`config.mk`:
```
export PLATFORM = ihp-sg13g2
export DESIGN_NAME = decode_ctrl_stage
export DESIGN_NICKNAME = d
export VERILOG_FILES = /design/src/rtl/decode_ctrl_stage.sv
export SDC_FILE = /design/constraint.sdc
export NUM_CORES = 1
export LEC_CHECK = 0
export BUFFER_PORTS_ARGS = -buffer_cell sg13g2_buf_2
export CAP_MARGIN = 20
export CORE_MARGIN = 30
export CORE_UTILIZATION = 46
export DETAILED_ROUTE_END_ITERATION = 8
export MAX_ROUTING_LAYER = Metal4
export PLACE_DENSITY = 0.71
export SETUP_SLACK_MARGIN = 0.4
export SYNTH_ARGS = -nofsm -noshare
export SYNTH_HDL_FRONTEND = slang
export SYNTH_SLANG_ARGS = --single-unit
```
`constraint.sdc`:
```
create_clock -name clk -period 2.04 [get_ports clk]
set_input_delay 0.612 -clock clk [delete_from_list [all_inputs] [get_ports clk]]
set_output_delay 0.612 -clock clk [all_outputs]
set_load 0.005 [all_outputs]
```
`src/rtl/decode_ctrl_stage.sv`:
```
// decode_ctrl_stage: one-entry registered RV32I(+M) control decoder between fetch
// and execute, with valid/ready handshakes, flush, load-use stalling, illegal
// instruction flagging and a saturating illegal-instruction counter.
module decode_ctrl_stage #(
    parameter int ENABLE_M       = 0,
    parameter int LOAD_USE_STALL = 1,
    parameter int CNT_W          = 8
) (
    input  logic             clk,
    input  logic             rst,
    input  logic             flush,
    input  logic             in_valid,
    output logic             in_ready,
    input  logic [31:0]      instr_in,
    output logic             out_valid,
    input  logic             out_ready,
    output logic             RegWrite,
    output logic             ALUSrc,
    output logic             ALUSrcA,
    output logic [3:0]       ALUCtrl,
    output logic [2:0]       IMMSrc,
    output logic [2:0]       MemCtrl,
    output logic [2:0]       PCSrc,
    output logic             MemWrite,
    output logic [1:0]       ResultSrc,
    output logic             MulDivEn,
    output logic [2:0]       MulDivOp,
    output logic [4:0]       rd,
    output logic [4:0]       rs1,
    output logic [4:0]       rs2,
    output logic             illegal,
    output logic [CNT_W-1:0] illegal_count
);
    localparam logic [3:0] ALU_OPCODE_ADD  = 4'd0;
    localparam logic [3:0] ALU_OPCODE_SUB  = 4'd1;
    localparam logic [3:0] ALU_OPCODE_SLL  = 4'd2;
    localparam logic [3:0] ALU_OPCODE_SLT  = 4'd3;
    localparam logic [3:0] ALU_OPCODE_SLTU = 4'd4;
    localparam logic [3:0] ALU_OPCODE_XOR  = 4'd5;
    localparam logic [3:0] ALU_OPCODE_LSR  = 4'd6;
    localparam logic [3:0] ALU_OPCODE_ASR  = 4'd7;
    localparam logic [3:0] ALU_OPCODE_OR   = 4'd8;
    localparam logic [3:0] ALU_OPCODE_AND  = 4'd9;
    localparam logic [3:0] ALU_OPCODE_B    = 4'd10;

    localparam logic [2:0] SIGN_EXTEND_I = 3'd0;
    localparam logic [2:0] SIGN_EXTEND_S = 3'd1;
    localparam logic [2:0] SIGN_EXTEND_B = 3'd2;
    localparam logic [2:0] SIGN_EXTEND_U = 3'd3;
    localparam logic [2:0] SIGN_EXTEND_J = 3'd4;

    localparam logic [2:0] MEM_B  = 3'd0;
    localparam logic [2:0] MEM_H  = 3'd1;
    localparam logic [2:0] MEM_W  = 3'd2;
    localparam logic [2:0] MEM_BU = 3'd3;
    localparam logic [2:0] MEM_HU = 3'd4;

    localparam logic [2:0] PC_NEXT          = 3'd0;
    localparam logic [2:0] PC_ALWAYS_BRANCH = 3'd1;
    localparam logic [2:0] PC_BEQ           = 3'd2;
    localparam logic [2:0] PC_BNE           = 3'd3;
    localparam logic [2:0] PC_BLT           = 3'd4;
    localparam logic [2:0] PC_BGE           = 3'd5;
    localparam logic [2:0] PC_BLTU          = 3'd6;
    localparam logic [2:0] PC_BGEU          = 3'd7;

    localparam logic [6:0] OPC_OP     = 7'h33;
    localparam logic [6:0] OPC_OPIMM  = 7'h13;
    localparam logic [6:0] OPC_LOAD   = 7'h03;
    localparam logic [6:0] OPC_STORE  = 7'h23;
    localparam logic [6:0] OPC_BRANCH = 7'h63;
    localparam logic [6:0] OPC_JAL    = 7'h6F;
    localparam logic [6:0] OPC_JALR   = 7'h67;
    localparam logic [6:0] OPC_LUI    = 7'h37;
    localparam logic [6:0] OPC_AUIPC  = 7'h17;

    localparam int HZ_W = (LOAD_USE_STALL > 1) ? $clog2(LOAD_USE_STALL + 1) : 1;

    typedef struct packed {
        logic       reg_write;
        logic       alu_src;
        logic       alu_src_a;
        logic [3:0] alu_ctrl;
        logic [2:0] imm_src;
        logic [2:0] mem_ctrl;
        logic [2:0] pc_src;
        logic       mem_write;
        logic [1:0] result_src;
        logic       muldiv_en;
        logic [2:0] muldiv_op;
        logic       illegal;
    } bundle_t;

    logic [6:0]      opcode;
    logic [2:0]      funct3;
    logic [6:0]      funct7;
    bundle_t         dec;
    logic            bad;
    logic            reads_rs1;
    logic            reads_rs2;
    logic            hazard;
    logic            accept;
    logic            out_valid_q;
    bundle_t         bundle_q;
    logic [4:0]      rd_q, rs1_q, rs2_q;
    logic [CNT_W-1:0] ill_cnt_q;
    logic [HZ_W-1:0] hz_cnt_q;
    logic [4:0]      ld_rd_q;

    assign opcode = instr_in[6:0];
    assign funct3 = instr_in[14:12];
    assign funct7 = instr_in[31:25];

    function automatic logic [3:0] alu_base(input logic [2:0] f3);
        case (f3)
            3'b000:  return ALU_OPCODE_ADD;
            3'b001:  return ALU_OPCODE_SLL;
            3'b010:  return ALU_OPCODE_SLT;
            3'b011:  return ALU_OPCODE_SLTU;
            3'b100:  return ALU_OPCODE_XOR;
            3'b101:  return ALU_OPCODE_LSR;
            3'b110:  return ALU_OPCODE_OR;
            default: return ALU_OPCODE_AND;
        endcase
    endfunction

    // Combinational decode of instr_in into a control bundle; illegal encodings collapse to a safe no-op.
    always_comb begin
        dec = '0;
        bad = 1'b0;
        case (opcode)
            OPC_OP: begin
                dec.reg_write = 1'b1;
                if (funct7 == 7'h01 && ENABLE_M != 0) begin
                    dec.muldiv_en = 1'b1;
                    dec.muldiv_op = funct3;
                end else if (funct7 == 7'h00) dec.alu_ctrl = alu_base(funct3);
                else if (funct7 == 7'h20 && funct3 == 3'b000) dec.alu_ctrl = ALU_OPCODE_SUB;
                else if (funct7 == 7'h20 && funct3 == 3'b101) dec.alu_ctrl = ALU_OPCODE_ASR;
                else bad = 1'b1;
            end
            OPC_OPIMM: begin
                dec.reg_write = 1'b1;
                dec.alu_src   = 1'b1;
                dec.imm_src   = SIGN_EXTEND_I;
                dec.alu_ctrl  = alu_base(funct3);
                if (funct3 == 3'b001 && funct7 != 7'h00 && funct7 != 7'h20) bad = 1'b1;
                if (funct3 == 3'b101) begin
                    if (funct7 == 7'h20) dec.alu_ctrl = ALU_OPCODE_ASR;
                    else if (funct7 != 7'h00) bad = 1'b1;
                end
            end
            OPC_LOAD: begin
                dec.reg_write  = 1'b1;
                dec.alu_src    = 1'b1;
                dec.imm_src    = SIGN_EXTEND_I;
                dec.result_src = 2'd1;
                case (funct3)
                    3'b000:  dec.mem_ctrl = MEM_B;
                    3'b001:  dec.mem_ctrl = MEM_H;
                    3'b010:  dec.mem_ctrl = MEM_W;
                    3'b100:  dec.mem_ctrl = MEM_BU;
                    3'b101:  dec.mem_ctrl = MEM_HU;
                    default: bad = 1'b1;
                endcase
            end
            OPC_STORE: begin
                dec.mem_write = 1'b1;
                dec.alu_src   = 1'b1;
                dec.imm_src   = SIGN_EXTEND_S;
                case (funct3)
                    3'b000:  dec.mem_ctrl = MEM_B;
                    3'b001:  dec.mem_ctrl = MEM_H;
                    3'b010:  dec.mem_ctrl = MEM_W;
                    default: bad = 1'b1;
                endcase
            end
            OPC_BRANCH: begin
                dec.imm_src = SIGN_EXTEND_B;
                case (funct3)
                    3'b000:  begin dec.pc_src = PC_BEQ;  dec.alu_ctrl = ALU_OPCODE_SUB;  end
                    3'b001:  begin dec.pc_src = PC_BNE;  dec.alu_ctrl = ALU_OPCODE_SUB;  end
                    3'b100:  begin dec.pc_src = PC_BLT;  dec.alu_ctrl = ALU_OPCODE_SLT;  end
                    3'b101:  begin dec.pc_src = PC_BGE;  dec.alu_ctrl = ALU_OPCODE_SLT;  end
                    3'b110:  begin dec.pc_src = PC_BLTU; dec.alu_ctrl = ALU_OPCODE_SLTU; end
                    3'b111:  begin dec.pc_src = PC_BGEU; dec.alu_ctrl = ALU_OPCODE_SLTU; end
                    default: bad = 1'b1;
                endcase
            end
            OPC_JAL: begin
                dec.reg_write  = 1'b1;
                dec.alu_src_a  = 1'b1;
                dec.alu_src    = 1'b1;
                dec.imm_src    = SIGN_EXTEND_J;
                dec.result_src = 2'd2;
                dec.pc_src     = PC_ALWAYS_BRANCH;
            end
            OPC_JALR: begin
                dec.reg_write  = 1'b1;
                dec.alu_src    = 1'b1;
                dec.imm_src    = SIGN_EXTEND_I;
                dec.result_src = 2'd2;
                dec.pc_src     = PC_ALWAYS_BRANCH;
                if (funct3 != 3'b000) bad = 1'b1;
            end
            OPC_LUI: begin
                dec.reg_write = 1'b1;
                dec.alu_src   = 1'b1;
                dec.imm_src   = SIGN_EXTEND_U;
                dec.alu_ctrl  = ALU_OPCODE_B;
            end
            OPC_AUIPC: begin
                dec.reg_write = 1'b1;
                dec.alu_src_a = 1'b1;
                dec.alu_src   = 1'b1;
                dec.imm_src   = SIGN_EXTEND_U;
            end
            default: bad = 1'b1;
        endcase
        if (bad) begin
            dec         = '0;
            dec.illegal = 1'b1;
        end
    end

    // Which source registers the incoming instruction actually reads, for hazard matching.
    always_comb begin
        reads_rs1 = !(opcode == OPC_LUI || opcode == OPC_AUIPC || opcode == OPC_JAL);
        reads_rs2 = (opcode == OPC_OP || opcode == OPC_STORE || opcode == OPC_BRANCH);
    end

    assign hazard = (LOAD_USE_STALL != 0) && (hz_cnt_q != '0) && in_valid && (ld_rd_q != 5'd0) &&
                    ((reads_rs1 && instr_in[19:15] == ld_rd_q) ||
                     (reads_rs2 && instr_in[24:20] == ld_rd_q));
    assign in_ready = (!out_valid_q || out_ready) && !hazard;
    // A flushed cycle never accepts, even though in_ready may read high.
    assign accept   = in_valid && in_ready && !flush;

    // Output bundle register: loads on accept, drains when consumed, holds while stalled downstream.
    always_ff @(posedge clk) begin
        if (rst) begin
            out_valid_q <= 1'b0;
            bundle_q    <= '0;
            rd_q        <= '0;
            rs1_q       <= '0;
            rs2_q       <= '0;
        end else if (flush) begin
            out_valid_q <= 1'b0;
        end else if (accept) begin
            out_valid_q <= 1'b1;
            bundle_q    <= dec;
            rd_q        <= instr_in[11:7];
            rs1_q       <= instr_in[19:15];
            rs2_q       <= instr_in[24:20];
        end else if (out_ready) begin
            out_valid_q <= 1'b0;
        end
    end

    // Saturating count of accepted illegal instructions; flush does not touch it.
    always_ff @(posedge clk) begin
        if (rst) ill_cnt_q <= '0;
        else if (accept && dec.illegal && ill_cnt_q != '1) ill_cnt_q <= ill_cnt_q + CNT_W'(1);
    end

    // Load-use window: armed by an accepted legal load writing a non-x0 register, then counts down.
    always_ff @(posedge clk) begin
        if (rst) begin
            hz_cnt_q <= '0;
            ld_rd_q  <= '0;
        end else if (flush) begin
            hz_cnt_q <= '0;
        end else if (accept && opcode == OPC_LOAD && !dec.illegal && instr_in[11:7] != 5'd0) begin
            hz_cnt_q <= HZ_W'(LOAD_USE_STALL);
            ld_rd_q  <= instr_in[11:7];
        end else if (hz_cnt_q != '0) begin
            hz_cnt_q <= hz_cnt_q - HZ_W'(1);
        end
    end

    assign out_valid     = out_valid_q;
    assign RegWrite      = bundle_q.reg_write;
    assign ALUSrc        = bundle_q.alu_src;
    assign ALUSrcA       = bundle_q.alu_src_a;
    assign ALUCtrl       = bundle_q.alu_ctrl;
    assign IMMSrc        = bundle_q.imm_src;
    assign MemCtrl       = bundle_q.mem_ctrl;
    assign PCSrc         = bundle_q.pc_src;
    assign MemWrite      = bundle_q.mem_write;
    assign ResultSrc     = bundle_q.result_src;
    assign MulDivEn      = bundle_q.muldiv_en;
    assign MulDivOp      = bundle_q.muldiv_op;
    assign illegal       = bundle_q.illegal;
    assign rd            = rd_q;
    assign rs1           = rs1_q;
    assign rs2           = rs2_q;
    assign illegal_count = ill_cnt_q;

endmodule

```
==> results.toml, run 1 <==
[run_status]
outcome = "finished, violations left"
violations = "negative setup slack"

[cells_and_area]
multi_input_area_sq_um = 2920
nNetsFinal = 627
mostFrequentLayoutCell = "buf_2"
drive_above_1_share_pct = 27.8
area.growth.synth_to_final_pct = 47.7
antenna_cells = 0
fillers = 529
layout_common_cells = "80 x buf_2, 77 x buf_1, 50 x dfrbpq_1, 50 x tiehi, 34 x nand2b_1"
fin_util_pct = 70.6
seq_area_sq_um = 2450

[routing]
wl_metal4_um = 863
routedWlPerCell_um = 24.6
drc = 0
vias_per_cell = 5.64
drtIter0Drc = 228
dr.pass1.iters = 4
final_antenna_net_count = 0
num_vias = 3351
wirelength_um = 14600
wl_metal3_um = 5780
wl_metal2_um = 7980
highest_layer = "Metal4"

[floorplan]
tapCellCount = 0
die_y_um = 169
core_sq_um = 11500
dieArea_sq_um = 28700
start_util_pct = 47.8
die_x_um = 169
io_pins = 86
num_rows = 28

[global_route]
grt_pass1_vias = 3271
grt_pass1_wl_um = 21000
grt_max_degree = 9
antenna_found_initial = 0
overflow = 0
globalRouteTotalUtil_pct = 9.00

[clock_network]
cts_tree = "done"
cts_buffer_depth = 2
clock_sinks = 50
root_buffer = "buf_4"
cts_buffers = 9
cts_max_level = 3
clock_latency_ps = 240
clk_pin_slew_ps = 50

[logic_synthesis]
yosys_warnings = 1
synth_ff_type = "dfrbpq_1"
synth.avg_cell_area_sq_um = 15.0
ys_seq_elements = 50
synth_area_sq_um = 5510
seq_area_frac_synth_pct = 44.5
synthCells = 368
yosysUniqueCellTypes = 33

[timing]
finalSetupTns_ps = -1020
rsz0062_at_grt = "true"
finalSetupViolations = 24
fmax_mhz = 463
skew_ps = 5.34
slew_viol_final = 0
max_slew.worst_pin.slew_ps = 371
finalHoldViolCount = 0
max-slew-margin-rel_pct = 85.2
finalCriticalPeriod_ps = 2160
setup_ws_ps = -119
period_share_pct = 106
drv_fanout = 0

[power_and_ir_drop]
clkPwrFrac_pct = 19.3
p_leak_nw = 272
combPwrFrac_pct = 14.3
internal-power_w = 0.00168
worst_ir_drop_vdd_uv = 5770
p_switching_w = 0.000367
switching_share_pct = 18.0
p_per_area_nw_per_um2 = 251
seqPwrFrac_pct = 66.4

[place]
dp_hpwl_um = 10800
port_buffers = 81
place.gp.congestion = 0.655
pre_cts_ws_ps = 4.58

[setup_path]
cp-start-kind = "primary input"
worst-path-stages = 20
startpoint = "instr_in[4]"
crit_family = "buffers and inverters"
endpoint = "out_valid$_SDFFE_PP0P_"
critical_path_required_ps = 2160
critPathSlowestCell = "nor4_2"
critPathKind = "in2reg"
worst_setup_path_end_kind = "flop"
cp_cell_sequence = "buf_4, nand3b_1, nor4_2, nor2b_2, a22oi_1, buf_1, buf_1, buf_1, buf_1, buf_1, buf_1, buf_1, buf_1, buf_1, buf_1, buf_1, buf_1, buf_1, a22oi_1, nor2b_1"
worstRegToRegCells = 19
cp_max_fo = 5
critPathBufInv = 14
r2r_slack_ps = -40
reg2reg_from = "ld_rd_q[4]$_SDFFE_PP0P_"
r2r_end = "out_valid$_SDFFE_PP0P_"
crit_path_frequent_cell = "buf_1"
slowest_delay_ps = 180
arrival_ps = 2280

[run]
max_cap_viol_count = 0

[min_path]
hold_depth = 2
hp-class = "reg2reg"
## flip-flops by register name, summed over array words and instances, names as in the netlist, 2 cells and up
register	count
illegal_count	8
ALUCtrl	4
MemCtrl	3
rs2	5
ResultSrc	2
rs1	5
ld_rd_q	5
IMMSrc	3
PCSrc	3
rd	5
## metal layers
| metal | track usage (%) | vias up |
|---|---|---|
| Metal5 | - | - |
| Metal4 | 0.204 | 0 |
| Metal3 | 9.46 | 145 |
| Metal2 | 17.2 | 1488 |
| Metal1 | - | 1718 |
## cell families after synthesis
kind of cell,Yosys count,synth area share [%]
xor+xnor,11,2.90
buf+inv,42,5.86
mux,11,3.62
compound gates,67,11.6
simple gates,185,31.3
other cells,2,0.263
flops,50,44.5
## power by group through the flow
stage	clock network [W]	registers (W)	logic, W
2_1_floorplan	0	0.00138	0.000130
3_3_place_gp	0	0.00138	0.000203
3_5_place_dp	0	0.00138	0.000206
4_1_cts	0.000413	0.00136	0.000256
5_1_grt	0.000445	0.00136	0.000316
6_report	0.000394	0.00136	0.000293
## timing repair
item,CTS,global route
pin swaps,29,22
gates resized for setup,46,37
setup buffers,38,10
endpoints found under the hold margin,0,0
hold buffers,0,0
endpoints found under the setup margin,43,51
## worst register-to-register path: cells and delay by family (launching register included)
family / cells / stage delay, ps
buf+inv: 13 / 930
simple gates: 3 / 400
compound gates: 3 / 400
flops: 1 / 220
## synthesized netlist by cell type (4+ instances only)
cell type | instances | area (sq um)
buf_2 | 8 | 72.6
nand4_1 | 18 | 196
xnor2_1 | 9 | 131
a22oi_1 | 7 | 75.9
dfrbpq_1 | 50 | 2450
nor4_1 | 9 | 98.0
mux2_1 | 11 | 200
nor3_1 | 8 | 72.6
and4_1 | 4 | 58.1
o21ai_1 | 14 | 127
and2_1 | 9 | 81.6
nor2b_1 | 21 | 191
buf_1 | 16 | 116
nand2_1 | 29 | 210
nor2_1 | 22 | 160
inv_1 | 15 | 81.6
nand3_1 | 19 | 172
nand2b_1 | 34 | 308
a21oi_1 | 42 | 381
## layout make-up
class,instances,area share [%]
clock inverter,6,0.401
multi-input combinational,274,35.9
timing repair buffer,186,26.2
tie,54,4.81
clock buffer,9,1.60
sequential,50,30.1
inverter,15,1.03
## worst min path at each step
stage | from | to | slack (ps)
final | illegal$_SDFFE_PP0P_ | illegal$_SDFFE_PP0P_ | 310
after global routing | ResultSrc[0]$_SDFFE_PP0P_ | ResultSrc[0]$_SDFFE_PP0P_ | 320
after CTS | rs1[3]$_SDFFE_PP0P_ | rs1[3]$_SDFFE_PP0P_ | 310
after detailed placement | rs2[0]$_SDFFE_PP0P_ | rs2[0]$_SDFFE_PP0P_ | 290
after global placement | PCSrc[1]$_SDFFE_PP0P_ | PCSrc[1]$_SDFFE_PP0P_ | 290
after floorplan | ResultSrc[0]$_SDFFE_PP0P_ | ResultSrc[0]$_SDFFE_PP0P_ | 290
## per-stage QoR
| stage | hold WS, ps | std cells | area [sq um] | total power [W] |
|---|---|---|---|---|
| after global placement | 289 | 531 | 6910 | 0.00158 |
| after global routing | 318 | 594 | 8140 | 0.00212 |
| after floorplan | 285 | 420 | 6090 | 0.00151 |
| final | 305 | 594 | 8140 | 0.00204 |
| after detailed placement | 294 | 531 | 6910 | 0.00158 |
| after CTS | 307 | 584 | 7770 | 0.00202 |
Power figures use the tool's default switching activity.
==> inputs of run 2 (changes only) <==
--- a/config.mk
+++ b/config.mk
@@ -5,13 +5,14 @@
 export SDC_FILE = /design/constraint.sdc
 export NUM_CORES = 1
 export LEC_CHECK = 0
+export ABC_AREA = 1
 export BUFFER_PORTS_ARGS = -buffer_cell sg13g2_buf_2
 export CAP_MARGIN = 20
 export CORE_MARGIN = 30
 export CORE_UTILIZATION = 46
 export DETAILED_ROUTE_END_ITERATION = 8
 export MAX_ROUTING_LAYER = Metal4
-export PLACE_DENSITY = 0.71
+export PLACE_DENSITY = 0.72
 export SETUP_SLACK_MARGIN = 0.4
 export SYNTH_ARGS = -nofsm -noshare
 export SYNTH_HDL_FRONTEND = slang
==> results.toml, run 2 <==
[timing]
finalCriticalPeriod_ps = 1990
finalSetupViolations = 0
finalHoldViolCount = 0
fmax_mhz = 504
finalSetupTns_ps = 0
max_slew.worst_pin.slew_ps = 278
rsz0062_at_grt = "true"
max-slew-margin-rel_pct = 88.9
slew_viol_final = 0
skew_ps = 3.09
period_share_pct = 97.3
drv_fanout = 0

[clock_network]
clock_sinks = 50
root_buffer = "buf_4"
clock_latency_ps = 240
cts_buffers = 9
cts_max_level = 3
cts_tree = "done"
clk_pin_slew_ps = 50
cts_buffer_depth = 2

[power_and_ir_drop]
worst_ir_drop_vdd_uv = 3670
p_leak_nw = 268
p_per_area_nw_per_um2 = 265

[setup_path]
crit_family = "simple AND/OR/NAND/NOR gates"
cp-start-kind = "primary input"
crit_path_frequent_cell = "nand2_2"
worst-path-stages = 12
critPathSlowestCell = "buf_1"
critical_path_required_ps = 1430
reg2reg_from = "ld_rd_q[3]$_SDFFE_PP0P_"
r2r_slack_ps = 350
worst_setup_path_end_kind = "output port"
critPathKind = "in2out"
slowest_delay_ps = 100
cp_max_fo = 3
arrival_ps = 1370
r2r_end = "illegal$_SDFFE_PP0P_"
endpoint = "in_ready"
critPathBufInv = 5
worstRegToRegCells = 17
startpoint = "instr_in[1]"
cp_cell_sequence = "buf_8, nand2_2, buf_1, inv_2, nand2_2, a21oi_2, nand3_1, nand2_2, nand2_2, nand2_1, inv_1, buf_2"

[routing]
wl_metal3_um = 5600
dr.pass1.iters = 4
wl_metal4_um = 486
num_vias = 3054
drtIter0Drc = 199
vias_per_cell = 5.18
wirelength_um = 13600
routedWlPerCell_um = 23.1
wl_metal2_um = 7540
final_antenna_net_count = 0
drc = 0

[cells_and_area]
drive_above_1_share_pct = 36.1
fillers = 561
area.growth.synth_to_final_pct = 49.6
antenna_cells = 0
mostFrequentLayoutCell = "buf_2"
finalNonFillerCells = 590
fin_util_pct = 69.6
nNetsFinal = 623
largest_reg_flops = 8
layout_common_cells = "92 x buf_2, 50 x dfrbpq_1, 50 x tiehi, 45 x buf_1, 40 x inv_1"
seq_area_sq_um = 2450
multi_input_area_sq_um = 2710

[run]
max_cap_viol_count = 0

[place]
place.gp.congestion = 0.648
port_buffers = 81
dp.cells = 534
dp_hpwl_um = 10300

[logic_synthesis]
synth.most_common_cell = "nor2_1"
synth_ff_type = "dfrbpq_1"
synth_area_sq_um = 5250
yosysUniqueCellTypes = 29
synthCells = 382
synth.avg_cell_area_sq_um = 13.7
seq_area_frac_synth_pct = 46.7
yosys_warnings = 1
synth_largest_area_cell = "dfrbpq_1"
ys_seq_elements = 50
yosysTopAreaCellShare_pct = 46.7
synth_top_cells_by_count = "57 x nor2_1, 50 x dfrbpq_1, 48 x nand2_1"
synthTopCellsByArea = "dfrbpq_1 47%, nor2_1 7.9%, a21oi_1 7.3%"

[global_route]
globalRouteTotalUtil_pct = 8.83
grt_pass1_wl_um = 20200
grt_pass1_vias = 3009
antenna_found_initial = 0
grt_max_degree = 9
overflow = 0

[floorplan]
die_x_um = 167
io_pins = 86
core_sq_um = 11300
dieArea_sq_um = 27800
start_util_pct = 46.5
num_rows = 28
tapCellCount = 0
die_y_um = 167

[run_status]
outcome = "complete, no violations"

[min_path]
hp-start = "rs1[4]$_SDFFE_PP0P_"
hp-class = "reg2reg"
## run 2: cell count changes after synthesis, sizes merged, moves of 11 or more
| cell | change |
|---|---|
| inv | +26 |
| mux2 | -11 |
| nand4 | -16 |
| nor2 | +44 |
| nand2b | -26 |
| o21ai | +19 |
| nand2 | +25 |
## run 2: cell families (layout without fill, tap and decap cells)
logic type,Yosys count,after routing,share of synthesized area [%]
xor gates and xnor gates,12,12,3.32
and+or+nand+nor,184,184,29.1
DFF,50,50,46.7
AOI/OAI and AO/OA,76,76,13.2
buffers and inverters,58,214,7.43
other,2,54,0.277
## run 2: worst register-to-register path, stage delays in order (launching register included)
cell	delay [ps]
dfrbpq_1	250
xnor2_1	120
nand2_1	70
nor2_1	70
nand3_1	100
nand2_2	60
nand2_2	50
buf_1	70
buf_2	70
buf_2	70
buf_2	70
nand3_1	70
buf_8	110
buf_1	90
buf_8	90
nor2_2	50
buf_1	70
nor3_1	100
## run 2: cell type report
cell class              count  share of cell area, %
clock buffers               9                   1.66
clock inverters             6                  0.416
inverters                  41                   3.35
multi-input cells         272                   34.5
flip-flops and latches     50                   31.2
tie cells                  54                   4.99
repair buffers            158                   23.9
## run 2: worst min-delay path by stage
stage / endpoint / depth (start not counted)
detailed placement: rs2[2]$_SDFFE_PP0P_ / 2
CTS: rs2[2]$_SDFFE_PP0P_ / 2
floorplan: MemCtrl[0]$_SDFFE_PP0P_ / 2
global route: rs1[4]$_SDFFE_PP0P_ / 2
global placement: rs1[2]$_SDFFE_PP0P_ / 2
finish: rs1[4]$_SDFFE_PP0P_ / 2
## run 2: routing by layer
| layer | share of wire (%) | vias to the layer above | track usage [%] |
|---|---|---|---|
| Metal1 | - | 1627 | - |
| Metal2 | 55 | 1348 | 16.6 |
| Metal3 | 41 | 79 | 9.64 |
| Metal4 | 3.6 | 0 | 0 |
| Metal5 | 0 | - | - |
## run 2: what timing repair did
action | CTS | global route
setup buffers | 33 | 8
pin swaps | 36 | 21
resized for setup | 101 | 31
endpoints found under the setup margin | 47 | 51
hold buffers | 0 | 0
## run 2: per-stage QoR
stage          instance area (sq um)  worst slack, ps  hold WS, ps  power [W]
2_1_floorplan                   5680              283          273    0.00152
6_report                        7850             54.5          290    0.00208
3_3_place_gp                    6490             33.3          275    0.00161
4_1_cts                         7570             94.4          291    0.00207
5_1_grt                         7850            -49.5          307    0.00215
3_5_place_dp                    6490            -7.22          276    0.00161
## run 2: power breakdown
part	switching (W)	total, W	internal, W
combinational	0.000148	0.000300	0.000152
clock	0.000220	0.000391	0.000171
sequential	0.0000180	0.00139	0.00137
total	0.000385	0.00208	0.00170
==> inputs of run 3 (changes only) <==
--- a/config.mk
+++ b/config.mk
@@ -6,13 +6,12 @@
 export NUM_CORES = 1
 export LEC_CHECK = 0
 export ABC_AREA = 1
-export BUFFER_PORTS_ARGS = -buffer_cell sg13g2_buf_2
 export CAP_MARGIN = 20
 export CORE_MARGIN = 30
 export CORE_UTILIZATION = 46
 export DETAILED_ROUTE_END_ITERATION = 8
+export DONT_BUFFER_PORTS = 1
 export MAX_ROUTING_LAYER = Metal4
-export PLACE_DENSITY = 0.72
 export SETUP_SLACK_MARGIN = 0.4
 export SYNTH_ARGS = -nofsm -noshare
 export SYNTH_HDL_FRONTEND = slang
==> results.toml, run 3 (synthesis results as in run 2) <==
[clock_network]
root_buffer = "buf_4"
clock_sinks = 50
cts_tree = "done"
cts_max_level = 3
clock_latency_ps = 240
clk_pin_slew_ps = 40
cts_buffers = 9
cts_buffer_depth = 2

[run_status]
outcome = "complete, no violations"

[power_and_ir_drop]
p_leak_nw = 316
p_switching_w = 0.000352
seqPwrFrac_pct = 70.2
clkPwrFrac_pct = 19.6
internal-power_w = 0.00164
worst_ir_drop_vdd_uv = 2940
switching_share_pct = 17.6
combPwrFrac_pct = 10.2
p_per_area_nw_per_um2 = 294

[timing]
fmax_mhz = 545
hold_ws_ps = 307
max_slew.worst_pin.slew_ps = 253
finalHoldViolCount = 0
finalSetupViolations = 0
rsz0062_at_grt = "true"
max-slew-margin-rel_pct = 89.9
slew_viol_final = 0
drv_fanout = 0
finalCriticalPeriod_ps = 1830
finalSetupTns_ps = 0
period_share_pct = 89.9
skew_ps = 6.36

[routing]
routedWlPerCell_um = 25.7
drc = 0
num_vias = 2697
final_antenna_net_count = 0
wirelength_um = 12700
drtIter0Drc = 120
dr.pass1.iters = 4
vias_per_cell = 5.47
wl_metal3_um = 5630
wl_metal4_um = 322
wl_metal2_um = 6730

[setup_path]
worstRegToRegCells = 16
arrival_ps = 1220
r2r_slack_ps = 370
critPathKind = "in2out"
cp_max_fo = 7
critical_path_required_ps = 1430
r2r_end = "PCSrc[0]$_SDFFE_PP0P_"
reg2reg_from = "ld_rd_q[4]$_SDFFE_PP0P_"
startpoint = "instr_in[4]"
endpoint = "in_ready"
cp-start-kind = "primary input"
worst_setup_path_end_kind = "output port"

[global_route]
gr-usage-metal2_pct = 14.4
use_metal4_pct = 0.0635
grt_max_degree = 20
globalRouteTotalUtil_pct = 8.12
grt_pass1_wl_um = 18300
use_metal3_pct = 9.53
overflow = 0
grt_pass1_vias = 2639
busiest_layer = "Metal2"
antenna_found_initial = 0

[min_path]
hp-class = "reg2reg"

[floorplan]
num_rows = 28
tapCellCount = 0
dieArea_sq_um = 27800
die_x_um = 167
start_util_pct = 46.5
io_pins = 86
die_y_um = 167
core_sq_um = 11300

[cells_and_area]
drive_above_1_share_pct = 21.9
fillers = 618
nNetsFinal = 526
area.growth.synth_to_final_pct = 29.5
layout_common_cells = "50 x dfrbpq_1, 50 x tiehi, 43 x nor2_1, 40 x inv_1, 39 x nand2_1"
largest_reg_flops = 8
fin_util_pct = 60.2
antenna_cells = 0

[place]
port_buffers = 0
dp_hpwl_um = 9920
place.gp.congestion = 0.686

[run]
max_cap_viol_count = 0
## run 3: changes by cell type in the layout (fill, tap and decap cells not counted), sizes merged
cell and change:
buf -97
## run 3: routing by layer
| metal | vias to the layer above | share of wire, % |
|---|---|---|
| Metal1 | 1432 | - |
| Metal5 | - | 0 |
| Metal4 | 0 | 2.5 |
| Metal2 | 1186 | 53 |
| Metal3 | 79 | 44 |
## run 3: repair_timing
item / CTS / global route
setup buffers: 22 / 11
gates resized for setup: 33 / 69
endpoints found under the setup margin: 42 / 51
hold buffers: 0 / 0
pin swaps: 12 / 32
## run 3: area by class of cell
class	instances	area, sq um	share of cell area [%]
multi-input cells	272	2640	38.8
flip-flops and latches	50	2450	36.1
repair buffers	61	873	12.8
tie cells	54	392	5.77
inverters	41	278	4.09
clock buffers	9	131	1.92
clock inverters	6	32.7	0.481
## run 3: worst max-delay path, stage by stage
cell,delay [ps]
inv_1,30
nand2_2,60
nor2_2,70
nand2_2,70
nor2_2,80
nor2_2,50
nand2_2,50
nand2_2,60
nand2_2,40
nand2_2,50
inv_2,40
## run 3: through the flow
step | std cells | cell area [sq um] | total power (W) | setup slack [ps]
3_5_place_dp | 445 | 5690 | 0.00155 | -121
6_report | 493 | 6790 | 0.00200 | 206
4_1_cts | 482 | 6200 | 0.00196 | 242
2_1_floorplan | 434 | 5680 | 0.00152 | 283
3_3_place_gp | 443 | 5680 | 0.00155 | 98.6
5_1_grt | 493 | 6790 | 0.00206 | 136
## run 3: power groups by stage
stage	Combinational, W	Sequential, W	Clock, W
2_1_floorplan	0.000112	0.00141	0
3_3_place_gp	0.000125	0.00142	0
3_5_place_dp	0.000128	0.00142	0
4_1_cts	0.000149	0.00140	0.000402
5_1_grt	0.000223	0.00141	0.000434
6_report	0.000203	0.00140	0.000392
## run 3: worst min-delay path by stage
stage	startpoint	to	slack, ps	cells past startpoint
floorplan	MemCtrl[0]$_SDFFE_PP0P_	MemCtrl[0]$_SDFFE_PP0P_	270	2
CTS	rs2[4]$_SDFFE_PP0P_	rs2[4]$_SDFFE_PP0P_	320	2
global placement	rs1[0]$_SDFFE_PP0P_	rs1[0]$_SDFFE_PP0P_	300	2
finish	rs2[2]$_SDFFE_PP0P_	rs2[2]$_SDFFE_PP0P_	310	2
detailed placement	rs2[4]$_SDFFE_PP0P_	rs2[4]$_SDFFE_PP0P_	310	2
global route	rs2[4]$_SDFFE_PP0P_	rs2[4]$_SDFFE_PP0P_	340	2
